## src/rtl/mips_decode_if.sv

```systemverilog
// Fetch-side and execute-side handshake bundle of the MIPS decode stage.
// The stage connects through the slave modport; its environment uses master.
interface mips_decode_if #(
  parameter int DATA_W = 32,
  parameter int PC_W   = 32,
  parameter int CNT_W  = 16
) ();
  logic                     flush;
  logic                     in_valid;
  logic                     in_ready;
  logic [31:0]              in_instr;
  logic [PC_W-1:0]          in_pc;
  logic                     out_valid;
  logic                     out_ready;
  logic [PC_W-1:0]          out_pc;
  logic [4:0]               out_rs;
  logic [4:0]               out_rt;
  logic [4:0]               out_wr_reg;
  logic                     out_reg_write;
  logic                     out_is_load;
  logic                     out_is_store;
  logic [5:0]               out_opcode;
  logic [5:0]               out_funct;
  logic [4:0]               out_shamt;
  logic signed [DATA_W-1:0] out_imm;
  logic [CNT_W-1:0]         stall_count;

  modport slave (
    input  flush, in_valid, in_instr, in_pc, out_ready,
    output in_ready, out_valid, out_pc, out_rs, out_rt, out_wr_reg,
           out_reg_write, out_is_load, out_is_store, out_opcode,
           out_funct, out_shamt, out_imm, stall_count
  );

  modport master (
    output flush, in_valid, in_instr, in_pc, out_ready,
    input  in_ready, out_valid, out_pc, out_rs, out_rt, out_wr_reg,
           out_reg_write, out_is_load, out_is_store, out_opcode,
           out_funct, out_shamt, out_imm, stall_count
  );
endinterface

```

## src/rtl/mips_decode_stage.sv

```systemverilog
// Registered MIPS instruction-decode stage with valid/ready handshakes,
// load-use hazard detection (one bubble per hazard) and a saturating stall counter.
module mips_decode_stage #(
  parameter int DATA_W   = 32,
  parameter int PC_W     = 32,
  parameter int CNT_W    = 16,
  parameter int LINK_REG = 31
) (
  input logic         clk,
  input logic         rst,
  mips_decode_if.slave bus
);

  localparam logic [5:0] OP_RTYPE = 6'b000000;
  localparam logic [5:0] OP_JAL   = 6'b000011;
  localparam logic [5:0] OP_BEQ   = 6'b000100;
  localparam logic [5:0] OP_BNE   = 6'b000101;
  localparam logic [5:0] OP_ANDI  = 6'b001100;
  localparam logic [5:0] OP_ORI   = 6'b001101;
  localparam logic [5:0] OP_XORI  = 6'b001110;
  localparam logic [5:0] OP_LUI   = 6'b001111;
  localparam logic [5:0] OP_LW    = 6'b100011;
  localparam logic [5:0] OP_SW    = 6'b101011;
  localparam logic [5:0] FN_JR    = 6'b001000;
  localparam logic [4:0] LINK     = LINK_REG[4:0];

  function automatic logic signed [DATA_W-1:0] ext_imm(input logic [5:0] op,
                                                       input logic [15:0] imm16);
    logic signed [31:0] lui_val;
    lui_val = {imm16, 16'b0};
    case (op)
      OP_ANDI, OP_ORI, OP_XORI: ext_imm = DATA_W'(imm16);
      OP_LUI:                   ext_imm = DATA_W'(lui_val);
      default:                  ext_imm = DATA_W'($signed(imm16));
    endcase
  endfunction

  function automatic logic [CNT_W-1:0] sat_inc(input logic [CNT_W-1:0] c);
    return (&c) ? c : c + CNT_W'(1);
  endfunction

  logic [5:0]               opcode_p0, funct_p0;
  logic [4:0]               rs_p0, rt_p0, rd_p0, shamt_p0, dest_p0, wr_reg_p0;
  logic                     reg_write_p0, is_load_p0, is_store_p0, rt_read_p0;
  logic signed [DATA_W-1:0] imm_p0;

  logic                     vld_p1;
  logic [PC_W-1:0]          pc_p1;
  logic [5:0]               opcode_p1, funct_p1;
  logic [4:0]               rs_p1, rt_p1, wr_reg_p1, shamt_p1;
  logic                     reg_write_p1, is_load_p1, is_store_p1;
  logic signed [DATA_W-1:0] imm_p1;
  logic [CNT_W-1:0]         stall_cnt_p1;

  logic hazard, in_ready, accept;

  // Stage p0: combinational decode of the incoming instruction word
  assign opcode_p0   = bus.in_instr[31:26];
  assign rs_p0       = bus.in_instr[25:21];
  assign rt_p0       = bus.in_instr[20:16];
  assign rd_p0       = bus.in_instr[15:11];
  assign shamt_p0    = bus.in_instr[10:6];
  assign funct_p0    = bus.in_instr[5:0];
  assign is_load_p0  = (opcode_p0 == OP_LW);
  assign is_store_p0 = (opcode_p0 == OP_SW);
  assign rt_read_p0  = (opcode_p0 == OP_RTYPE) || (opcode_p0 == OP_BEQ) ||
                       (opcode_p0 == OP_BNE)   || (opcode_p0 == OP_SW);
  assign imm_p0      = ext_imm(opcode_p0, bus.in_instr[15:0]);

  always_comb begin
    reg_write_p0 = 1'b0;
    dest_p0      = rt_p0;
    case (opcode_p0)
      OP_RTYPE: begin
        reg_write_p0 = (funct_p0 != FN_JR);
        dest_p0      = rd_p0;
      end
      OP_JAL: begin
        reg_write_p0 = 1'b1;
        dest_p0      = LINK;
      end
      OP_LW:   reg_write_p0 = 1'b1;
      default: reg_write_p0 = (opcode_p0[5:3] == 3'b001);
    endcase
    wr_reg_p0 = reg_write_p0 ? dest_p0 : 5'd0;
  end

  // A held load blocks any incoming instruction that reads its destination
  assign hazard = vld_p1 && is_load_p1 && (wr_reg_p1 != 5'd0) &&
                  ((rs_p0 == wr_reg_p1) || (rt_read_p0 && (rt_p0 == wr_reg_p1)));

  assign in_ready = (!vld_p1 || bus.out_ready) && !hazard && !bus.flush && !rst;
  assign accept   = bus.in_valid && in_ready;

  // Stage p1: single output register
  always_ff @(posedge clk) begin
    if (rst) begin
      vld_p1       <= 1'b0;
      pc_p1        <= '0;
      rs_p1        <= '0;
      rt_p1        <= '0;
      wr_reg_p1    <= '0;
      reg_write_p1 <= 1'b0;
      is_load_p1   <= 1'b0;
      is_store_p1  <= 1'b0;
      opcode_p1    <= '0;
      funct_p1     <= '0;
      shamt_p1     <= '0;
      imm_p1       <= '0;
      stall_cnt_p1 <= '0;
    end else begin
      if (bus.flush) begin
        vld_p1 <= 1'b0;
      end else if (accept) begin
        vld_p1       <= 1'b1;
        pc_p1        <= bus.in_pc;
        rs_p1        <= rs_p0;
        rt_p1        <= rt_p0;
        wr_reg_p1    <= wr_reg_p0;
        reg_write_p1 <= reg_write_p0;
        is_load_p1   <= is_load_p0;
        is_store_p1  <= is_store_p0;
        opcode_p1    <= opcode_p0;
        funct_p1     <= funct_p0;
        shamt_p1     <= shamt_p0;
        imm_p1       <= imm_p0;
      end else if (bus.out_ready) begin
        vld_p1 <= 1'b0;
      end
      if (bus.in_valid && hazard && !bus.flush)
        stall_cnt_p1 <= sat_inc(stall_cnt_p1);
    end
  end

  assign bus.in_ready      = in_ready;
  assign bus.out_valid     = vld_p1;
  assign bus.out_pc        = pc_p1;
  assign bus.out_rs        = rs_p1;
  assign bus.out_rt        = rt_p1;
  assign bus.out_wr_reg    = wr_reg_p1;
  assign bus.out_reg_write = reg_write_p1;
  assign bus.out_is_load   = is_load_p1;
  assign bus.out_is_store  = is_store_p1;
  assign bus.out_opcode    = opcode_p1;
  assign bus.out_funct     = funct_p1;
  assign bus.out_shamt     = shamt_p1;
  assign bus.out_imm       = imm_p1;
  assign bus.stall_count   = stall_cnt_p1;

endmodule

```

## src/flat_wrapper.sv

```systemverilog
// flat-port wrapper written by rule: the top's interface ports become plain ports
module mips_decode_stage_flat 
#(
  parameter int DATA_W   = 32,
  parameter int PC_W     = 32,
  parameter int CNT_W    = 16,
  parameter int LINK_REG = 31
)
  (clk, rst, bus_flush, bus_in_valid, bus_in_instr, bus_in_pc, bus_out_ready, bus_in_ready, bus_out_valid, bus_out_pc, bus_out_rs, bus_out_rt, bus_out_wr_reg, bus_out_reg_write, bus_out_is_load, bus_out_is_store, bus_out_opcode, bus_out_funct, bus_out_shamt, bus_out_imm, bus_stall_count);
  mips_decode_if #(.DATA_W(DATA_W), .PC_W(PC_W), .CNT_W(CNT_W)) bus_i ();
  input logic clk;
  input logic rst;
  input wire logic [$bits(bus_i.flush)-1:0] bus_flush;
  input wire logic [$bits(bus_i.in_valid)-1:0] bus_in_valid;
  input wire logic [$bits(bus_i.in_instr)-1:0] bus_in_instr;
  input wire logic [$bits(bus_i.in_pc)-1:0] bus_in_pc;
  input wire logic [$bits(bus_i.out_ready)-1:0] bus_out_ready;
  output wire logic [$bits(bus_i.in_ready)-1:0] bus_in_ready;
  output wire logic [$bits(bus_i.out_valid)-1:0] bus_out_valid;
  output wire logic [$bits(bus_i.out_pc)-1:0] bus_out_pc;
  output wire logic [$bits(bus_i.out_rs)-1:0] bus_out_rs;
  output wire logic [$bits(bus_i.out_rt)-1:0] bus_out_rt;
  output wire logic [$bits(bus_i.out_wr_reg)-1:0] bus_out_wr_reg;
  output wire logic [$bits(bus_i.out_reg_write)-1:0] bus_out_reg_write;
  output wire logic [$bits(bus_i.out_is_load)-1:0] bus_out_is_load;
  output wire logic [$bits(bus_i.out_is_store)-1:0] bus_out_is_store;
  output wire logic [$bits(bus_i.out_opcode)-1:0] bus_out_opcode;
  output wire logic [$bits(bus_i.out_funct)-1:0] bus_out_funct;
  output wire logic [$bits(bus_i.out_shamt)-1:0] bus_out_shamt;
  output wire logic [$bits(bus_i.out_imm)-1:0] bus_out_imm;
  output wire logic [$bits(bus_i.stall_count)-1:0] bus_stall_count;
  assign bus_i.flush = bus_flush;
  assign bus_i.in_valid = bus_in_valid;
  assign bus_i.in_instr = bus_in_instr;
  assign bus_i.in_pc = bus_in_pc;
  assign bus_i.out_ready = bus_out_ready;
  assign bus_in_ready = bus_i.in_ready;
  assign bus_out_valid = bus_i.out_valid;
  assign bus_out_pc = bus_i.out_pc;
  assign bus_out_rs = bus_i.out_rs;
  assign bus_out_rt = bus_i.out_rt;
  assign bus_out_wr_reg = bus_i.out_wr_reg;
  assign bus_out_reg_write = bus_i.out_reg_write;
  assign bus_out_is_load = bus_i.out_is_load;
  assign bus_out_is_store = bus_i.out_is_store;
  assign bus_out_opcode = bus_i.out_opcode;
  assign bus_out_funct = bus_i.out_funct;
  assign bus_out_shamt = bus_i.out_shamt;
  assign bus_out_imm = bus_i.out_imm;
  assign bus_stall_count = bus_i.stall_count;
  mips_decode_stage #(.DATA_W(DATA_W), .PC_W(PC_W), .CNT_W(CNT_W), .LINK_REG(LINK_REG)) u_core (.clk(clk), .rst(rst), .bus(bus_i));
endmodule
```

## config.mk

```make
export PLATFORM = asap7
export DESIGN_NAME = mips_decode_stage_flat
export DESIGN_NICKNAME = d
export VERILOG_FILES = /design/src/rtl/mips_decode_if.sv /design/src/rtl/mips_decode_stage.sv /design/src/flat_wrapper.sv
export SDC_FILE = /design/constraint.sdc
export NUM_CORES = 1
export LEC_CHECK = 0
export BUFFER_PORTS_ARGS = -buffer_cell BUFx4_ASAP7_75t_R
export CORE_UTILIZATION = 45
export CORNER = BC
export CTS_CLUSTER_DIAMETER = 25
export DETAILED_ROUTE_END_ITERATION = 8
export GPL_ROUTABILITY_DRIVEN = 0
export PLACE_DENSITY_LB_ADDON = 0.12
export RECOVER_POWER = 100
export SETUP_SLACK_MARGIN = 50.0
export SYNTH_ARGS = -nofsm -noshare
export SYNTH_HDL_FRONTEND = slang
export SYNTH_SLANG_ARGS = --single-unit
```

## constraint.sdc

```tcl
# times in ps, capacitances in fF
create_clock -name clk -period 220 [get_ports clk]
set_input_delay 0 -clock clk [delete_from_list [all_inputs] [get_ports clk]]
set_output_delay 0 -clock clk [all_outputs]
set_load 1 [all_outputs]
```

[Word-level counts from Yosys, hierarchy flattened]
Index checks and enable logic that the tools add are counted.
Storage, ports and cells
  register bits: 116
  memories: 0
  RAM bits: 0
  input port bits: 69
  logic and storage cells: 63
  output and inout bits: 117
  bits in latches: 0
  bits in read-only memories: 0
Operators by class
  equality and inequality tests: 13
  shift operators: 0
  divide/modulo/power cells: 0
  reduce and logical (&&, ||, !) cells: 28
  $mul: 0
  $lt $le $gt $ge: 0
  mux-type cells: 6
  bitwise gates (word level): 2
  add/sub/neg operators: 1
Operators by type and width (count)
  $pmux 32 s2: 1
  $eq 6x4->1 const B: 4
  $add 16x1->16 const B: 1
  $reduce_and 16->1: 1
  $eq 6x3->1 const B: 2
  $eq 6x6->1 const B: 2
  $eq 5x5->1: 2
  $logic_and 1x1->1: 10
  $pmux 5 s2: 1
  $eq 6x2->1 const B: 1
  $logic_not 6->1: 1
  $ne 6x4->1 const B: 1
  $logic_or 1x1->1: 5
  $mux 5: 1
  $reduce_bool 5->1: 1
  $logic_not 1->1: 4
  $reduce_and 2->1: 2
  $reduce_or 2->1: 2
  $eq 3x1->1 const B: 1
  $reduce_or 3->1: 1
  $mux 1: 2
  $not 1->1: 2
  $pmux 1 s2: 1
  $reduce_bool 2->1: 1

[Logic depth before layout (Yosys ltp)]
Gate-level depths: netlist of run 1.
  word-level depth: 13
  depth in mapped cells: 9
  mapped depth without buffers: 6

[Worst setup path after synthesis of run 1]
No wires, ideal clock.
  kind: register to register
  start: register u_core.wr_reg_p1[0] (netlist: u_core.bus.out_wr_reg[0])
  end: register u_core.funct_p1[0] (netlist: u_core.bus.out_funct[0])
  library setup time: 15.1 ps
  path buffers: 2
  setup slack: -7.5 ps
  arrival time: 212.5 ps
  stages on the path, launching flop included: 8
  cells stage by stage: DFFHQNx1 -> XOR2x2 -> AND5x1 -> AO221x1 -> BUFx3 -> BUFx2 -> OA21x2 -> OA21x2
On the way
  cells in the longest elaborated chain, start to end: 10
  elaborated cells on any way between the ends: 13
Ends and longest elaborated chain
  start, declared: line mips_decode_stage.sv:50  | logic [4:0] rs_p1, rt_p1, wr_reg_p1, shamt_p1;
  start signal, assigned: line mips_decode_stage.sv:119  | wr_reg_p1 <= wr_reg_p0;
  $eq 5x5->1: line mips_decode_stage.sv:90  | ((rs_p0 == wr_reg_p1) || (rt_read_p0 && (rt_p0 == wr_reg_p1)));
  $logic_and 1x1->1: line mips_decode_stage.sv:90
  $logic_or 1x1->1: line mips_decode_stage.sv:90
  $logic_and 1x1->1 *: line mips_decode_stage.sv:89  | assign hazard = vld_p1 && is_load_p1 && (wr_reg_p1 != 5'd0) &&
  $logic_not 1->1 *: line mips_decode_stage.sv:92  | assign in_ready = (!vld_p1 || bus.out_ready) && !hazard && !bus.flush && !rst;
  $logic_and 1x1->1 * (3 in a row): line mips_decode_stage.sv:92
  $logic_and 1x1->1 *: line mips_decode_stage.sv:93  | assign accept = bus.in_valid && in_ready;
  $reduce_and 2->1 (no source line) *
  end signal, assigned: line mips_decode_stage.sv:124  | funct_p1 <= funct_p0;
  end, declared: line mips_decode_stage.sv:49  | logic [5:0] opcode_p1, funct_p1;
Every way passes the cells marked *; elsewhere a longest branch is shown, timed or not.
A chain may end at the register's enable or synchronous reset.

[Final worst setup path of run 1]
  start: register u_core.wr_reg_p1[3] (netlist: u_core.bus.out_wr_reg[3])
  end: output port bus_in_ready
On the way
  cells in the longest elaborated chain, start to end: 8
  elaborated cells on any way between the ends: 11
Ends and longest elaborated chain
  $eq 5x5->1: line mips_decode_stage.sv:90
  $logic_and 1x1->1: line mips_decode_stage.sv:90
  $logic_or 1x1->1: line mips_decode_stage.sv:90
  $logic_and 1x1->1 *: line mips_decode_stage.sv:89
  $logic_not 1->1 *: line mips_decode_stage.sv:92
  $logic_and 1x1->1 * (3 in a row): line mips_decode_stage.sv:92
  end, declared: line flat_wrapper.sv:18  | output wire logic [$bits(bus_i.in_ready)-1:0] bus_in_ready;
Marked as above.

==> results.py, run 1 <==
metrics = {
    "power_and_ir_drop": {
        "power.switching_uw": 510.0,
        "p_total_mw": 2.427,
        "leakagePower_nw": 96.91,
        "internal-power_mw": 1.916,
        "pwr-share-seq": 0.355,
        "pwr-share-comb": 0.177,
        "powerDensity_nw_per_um2": 18580,
        "ir_drop_v": 0.007988,
        "switching_share": 0.2102,
        "p_clk_frac": 0.468,
    },
    "place": {
        "dpl_cell_area_um2": 100.8,
        "dp_slack_ps": -7.638,
        "io_buffers": 185,
        "dp_hpwl_um": 1436,
    },
    "synth": {
        "ys_seq_area_frac": 0.4385,
        "synth_warnings": 1,
        "netlist_area_um2": 77.14,
        "syn_inst": 615,
        "syn_nets": 684,
        "ys_ff_latch": 116,
        "syn_avg_cell_area_um2": 0.1254,
        "synthDistinctLibCells": 27,
    },
    "sta": {
        "finClkSkew_ps": 3.109,
        "worst_slew_pin_slew_ps": 89.77,
        "period_share": 1.132,
        "fmaxAchievable_mhz": 4014,
        "setup_viol": 114,
        "period_needed_ps": 249.1,
        "finalHoldViolCount": 0,
        "maxSlewViolCount": 0,
        "max_slew_margin": 0.7195,
        "rsz0062_at_grt": "true",
        "worst_slack_ps": -29.11,
        "tns_ps": -1997,
    },
    "die": {
        "ios": 186,
        "start_util": 0.4574,
        "die_x_um": 15.09,
        "fp-row-count": 48,
        "core_um2": 168.7,
        "dieArea_um2": 227.8,
        "die_y_um": 15.09,
    },
    "hold_path": {
        "hp-start": "rst",
        "hold_path_end": "u_core.bus.out_valid",
        "min_path_cells": 6,
        "hp-class": "in -> reg",
    },
    "final_layout": {
        "fin_area_um2": 130.6,
        "layout_common_cells": "BUFx2, BUFx4, OA21x2",
        "nets": 1153,
        "area_growth_pct": 69.31,
        "final_common_cell": "BUFx2",
        "drive_above_1_share": 0.6572,
        "diodes": 0,
    },
    "run": {
        "cap_violations": 0,
    },
    "cts": {
        "numCtsBuffers": 17,
        "clkSinkCount": 116,
        "clkTransAtPathRegs_ps": 10,
        "cts_tree": "built",
        "root_buffer": "BUFx4",
        "clock_latency_ps": 61,
        "clockBufferDepth": 2,
        "htree_levels": 4,
    },
    "outcome": {
        "outcome": "finished, violations left",
        "violations": "negative setup slack",
    },
    "setup_path": {
        "cp_top_family": "buffers and inverters",
        "start_kind": "register",
        "slowest_stage": "DFFHQNx1",
        "slowest_delay_ps": 39,
        "crit-reg2reg-launch": "u_core.bus.out_wr_reg[3]",
        "startpoint": "u_core.bus.out_wr_reg[3]",
        "rr_worst_depth": 13,
        "criticalPathCategory": "reg -> out",
        "cp_data_required_time_ps": 220,
        "arrival_ps": 249,
        "critPathMaxFanout": 2,
        "cp_num_buf_inv": 4,
        "path_cells": "BUFx3, XOR2x2, AND2x2, OA211x2, BUFx3, BUFx6f, OAI21x1, OA211x2, BUFx6f",
        "reg2reg_slack_ps": -27,
        "crit_path_end_kind": "output pin",
        "r2r_end": "u_core.bus.stall_count[14]",
    },
    "routing": {
        "vias": 7646,
        "ant_nets": 0,
        "drcViolationCount": 0,
        "avgRoutedWirePerCell_um": 1.973,
        "routed_wl_um": 2354,
        "drt_iter0_drc": 65,
        "first_pass_iters": 4,
        "avgViaCountPerCell": 6.409,
    },
    "grt": {
        "grt_pass1_vias": 7156,
        "track_usage": 0.1196,
        "grt_pass1_wl_um": 3482,
        "overflow": 0,
        "grt_max_degree": 34,
    },
}
cell usage after synthesis (all sizes together):
library cell  count  area (µm²)
AO221             7       1.021
AO21             30       2.624
OR3               4      0.3499
OAI21             2      0.2333
DFFHQN          116       33.83
AOI221            3      0.6124
OR5               2      0.2333
OR4               5      0.5103
BUF              38       3.208
XOR2             10       1.604
OA211            22       2.566
AND2             13       1.137
OR2               8      0.6998
AND5              3      0.3499
AOI211            1      0.1750
AOI21            21       2.449
AND4              5      0.5103
NAND2            22       1.983
AND3             26       2.274
NAND3             2      0.3208
NOR2              6      0.5249
OA21            140       14.29
INV             129       5.642
per-stage QoR:
| step | util | hold slack, ps | instances |
|---|---|---|---|
| global route | 0.7744 | 0.1645 | 1193 |
| CTS | 0.7528 | -6.962 | 1158 |
| detailed placement | 0.5975 | 25.84 | 897 |
| floorplan | - | 4.571 | 615 |
| global placement | 0.5975 | 25.58 | 897 |
| finish | 0.7744 | 1.462 | 1193 |
power by group through the flow:
stage               Combinational (mW)  Clock [mW]  Sequential, mW
finish                           0.429        1.14           0.861
global route                     0.443        1.17           0.862
CTS                              0.405        1.14           0.861
detailed placement               0.309           0           0.883
global placement                 0.307           0           0.883
floorplan                        0.168           0           0.882
worst max-delay path by stage:
stage	to	cells after the start
after floorplan	u_core.bus.out_imm[31]	9
after global placement	u_core.bus.out_imm[26]	8
after detailed placement	u_core.bus.out_imm[23]	8
after CTS	bus_in_ready	9
after global routing	bus_in_ready	9
final	bus_in_ready	9
timing repair:
item | CTS | global route
setup buffers | 23 | 4
gates resized for setup | 44 | 16
gates cloned | 12 | 4
hold buffers | 194 | 27
endpoints found under the setup margin | 117 | 117
pin swaps | 11 | 11
endpoints found under the hold margin | 106 | 27
final cells by class:
| class | count | area (µm²) |
|---|---|---|
| Clock inverter | 2 | 0.1458 |
| Sequential cell | 116 | 33.83 |
| Fill cell | 773 | 38.05 |
| Clock buffer | 30 | 6.211 |
| Timing Repair Buffer | 488 | 46.86 |
| Multi-Input combinational cell | 332 | 35.11 |
| Tap cell | 96 | 2.799 |
| Inverter | 129 | 5.657 |
kinds of logic after synthesis:
kind of cell / Yosys count / synth area share
buffers and inverters: 167 / 0.1147
AO/OA/AOI/OAI: 226 / 0.3107
XOR/XNOR: 10 / 0.02079
AND/OR/NAND/NOR: 96 / 0.1153
flip-flops: 116 / 0.4385
worst reg2reg max path, stage by stage (launching register included):
cell and delay (ps):
DFFHQNx1 39, BUFx3 17, XOR2x2 24, AND2x2 15
OA211x2 22, BUFx3 15, BUFx6f 12, BUFx3 12
BUFx6f 11, BUFx6f 10, BUFx6f 10, OAI21x1 8
OR4x1 28, AOI221x1 12
per-layer routing:
metal,track usage,up-vias,wire length (µm)
M2,0.2484,4026,835
M1,-,2962,-
M3,0.2490,533,1176
M7,0,-,0
M5,0.04022,0,98
M6,0,0,0
M4,0.04385,125,244
No activity file was read; power rests on OpenSTA's default activity.
==> run 2: changes to the inputs <==
ABC_AREA = 1   (was not set)
==> run 2 against run 1 <==
Net effect:
- the flow still finishes with violations (negative setup slack)
- sequential share of layout area decreased by 2.9 points
- area after synthesis increased by 20%
- synthesized cell count increased by 27%
- largest cell class is now multi-input gates
==> results.py, run 2 <==
metrics = {
    "outcome": {
        "outcome": "finished, violations left",
        "violations": "negative setup slack",
    },
    "synth": {
        "synth_top_area_frac": 0.3661,
        "syn_avg_cell_area_um2": 0.1181,
        "netlist_area_um2": 92.39,
        "synth_area_leaders": "DFFHQNx1, NAND2x1, AOI21x1",
        "ys_seq_area_frac": 0.3661,
        "synth_most_common_cell": "NAND2x1",
        "synth_ff_type": "DFFHQNx1",
        "syn_nets": 851,
        "synth_warnings": 1,
        "async_flop_share": 0,
        "synthDistinctLibCells": 29,
        "ys_ff_latch": 116,
        "synth_top_cell_by_area": "DFFHQNx1",
        "synthTopCellsByCount": "NAND2x1, INVx1, AOI21x1, DFFHQNx1, NOR2x1",
        "syn_inst": 782,
    },
    "grt": {
        "grt_pass1_wl_um": 3741,
        "grt_util_m4": 0.03809,
        "use_m2": 0.2267,
        "busiest_layer": "M3",
        "overflow": 0,
        "grt_max_degree": 62,
        "track_usage": 0.1087,
        "grt_pass1_vias": 7970,
        "grt.m3_usage": 0.2277,
    },
    "final_layout": {
        "n_fill_cell": 950,
        "multiInputGateArea_um2": 52.27,
        "fin_area_um2": 147.4,
        "regArea_um2": 33.84,
        "diodes": 0,
        "drive_above_1_share": 0.4929,
        "layout_common_cells": "BUFx2, BUFx4, NAND2x1",
        "post-route-util": 0.7363,
        "final_common_cell": "BUFx2",
        "area_growth_pct": 59.51,
        "nets": 1321,
    },
    "routing": {
        "routed_wl_um": 2432,
        "wl_m3_um": 1241,
        "avgRoutedWirePerCell_um": 1.778,
        "ant_nets": 0,
        "dr_wl_m4_um": 216,
        "drt_iter0_drc": 118,
        "wl_m2_um": 867,
        "first_pass_iters": 4,
        "vias": 8158,
        "avgViaCountPerCell": 5.963,
        "drcViolationCount": 0,
    },
    "sta": {
        "period_share": 1.005,
        "setup_viol": 4,
        "finClkSkew_ps": 3.224,
        "max_slew_margin": 0.3798,
        "maxSlewViolCount": 0,
        "period_needed_ps": 221.2,
        "rsz0062_at_grt": "true",
        "worst_slack_ps": -1.182,
        "worst_slew_pin_slew_ps": 198.4,
        "finalHoldViolCount": 0,
        "fmaxAchievable_mhz": 4521,
    },
    "cts": {
        "clockBufferDepth": 2,
        "cts_tree": "built",
        "numCtsBuffers": 17,
        "htree_levels": 4,
        "root_buffer": "BUFx4",
        "clkSinkCount": 116,
        "clkTransAtPathRegs_ps": 11,
        "clock_latency_ps": 61,
    },
    "die": {
        "dieArea_um2": 266.6,
        "die_x_um": 16.33,
        "ios": 186,
        "core_um2": 200.2,
        "die_y_um": 16.33,
        "fp-row-count": 52,
        "start_util": 0.4616,
    },
    "setup_path": {
        "arrival_ps": 268,
        "criticalPathCategory": "reg -> reg",
        "critPathMaxFanout": 15,
        "start_kind": "register",
        "crit_path_end_kind": "register",
        "cp_data_required_time_ps": 266,
    },
    "power_and_ir_drop": {
        "powerDensity_nw_per_um2": 15770,
        "leakagePower_nw": 104.9,
        "ir_drop_v": 0.006774,
    },
    "place": {
        "dpl_cell_area_um2": 115.2,
        "io_buffers": 185,
        "dp_hpwl_um": 1550,
    },
    "run": {
        "cap_violations": 0,
    },
    "hold_path": {
        "hp-class": "in -> reg",
    },
}
## run 2: cell count changes in the layout (fill, tap and decap cells not counted), moves of 19 or more
cell / previous run / this run
NAND2x1: 21 / 174
AND3x1: 25 / 6
AOI21x1: 21 / 116
BUFx2: 232 / 261
NOR2x1: 6 / 42
OA21x2: 140 / 5
NAND2x2: 1 / 55
## run 2: cells by family after synthesis
logic type,Yosys count,share of synthesized area
and+or+nand+nor,295,0.2904
AOI/OAI and AO/OA,164,0.2026
xor gates and xnor gates,21,0.03645
DFF,116,0.3661
buffers and inverters,186,0.1045
## run 2: worst max-delay path, stage by stage, from the launching register on
cell	delay, ps
DFFHQNx1	46
BUFx3	19
OAI22x1	11
NOR2x1	11
NAND2x1	12
OAI21x1	14
AOI211x1	23
BUFx3	25
BUFx12f	17
NAND2x1	10
AOI21x1	9
## run 2: final timing paths
| path | startpoint | to | slack [ps] | cells after the start |
|---|---|---|---|---|
| max | u_core.bus.out_wr_reg[3] | u_core.bus.out_pc[26] | -1 | 10 |
| min | bus_in_instr[12] | u_core.bus.out_imm[28] | 1 | 6 |
| max reg2reg | u_core.bus.out_wr_reg[3] | u_core.bus.out_pc[26] | -1 | 10 |
| min reg2reg | u_core.bus.stall_count[15] | u_core.bus.stall_count[15] | 40 | 1 |
## run 2: area by class of cell
class	count	area share
inverter	143	0.04254
sequential	116	0.2296
clock inverter	3	0.001682
multi-input combinational	480	0.3547
tap	104	0.02058
clock buffer	28	0.03848
timing repair buffer	494	0.3124
## run 2: report_power, final
group / total [mW] / internal (mW) / switching (mW)
Combinational: 0.415 / 0.227 / 0.188
Clock: 1.07 / 0.723 / 0.352
Sequential: 0.834 / 0.828 / 0.00659
## run 2: metal layers
metal,vias up,share of wire
M6,0,0
M3,441,0.51
M5,0,0.044
M1,3301,-
M2,4297,0.36
M4,119,0.089
M7,-,0
## run 2: stage by stage
step | hold WS [ps] | TNS (ps) | cells | total power, mW | setup WS (ps)
final | 1.448 | -2.353 | 1368 | 2.324 | -1.182
after global routing | 0.4535 | -210.2 | 1368 | 2.372 | -5.504
after CTS | -16.37 | 0 | 1329 | 2.304 | 4.871
after detailed placement | 23.37 | 0 | 1057 | 1.135 | 0.8431
after global placement | 22.79 | 0 | 1057 | 1.134 | 5.573
after floorplan | 4.690 | 0 | 782 | 1.021 | 5.536
## run 2: timing repair
| action | 4_1_cts | 5_1_grt |
|---|---|---|
| gates resized for setup | 60 | 36 |
| setup buffers | 10 | 3 |
| setup endpoints to repair | 117 | 117 |
| endpoints found under the hold margin | 116 | 27 |
| gates cloned | 8 | 2 |
| hold buffers | 223 | 34 |
| pin swaps | 8 | 22 |
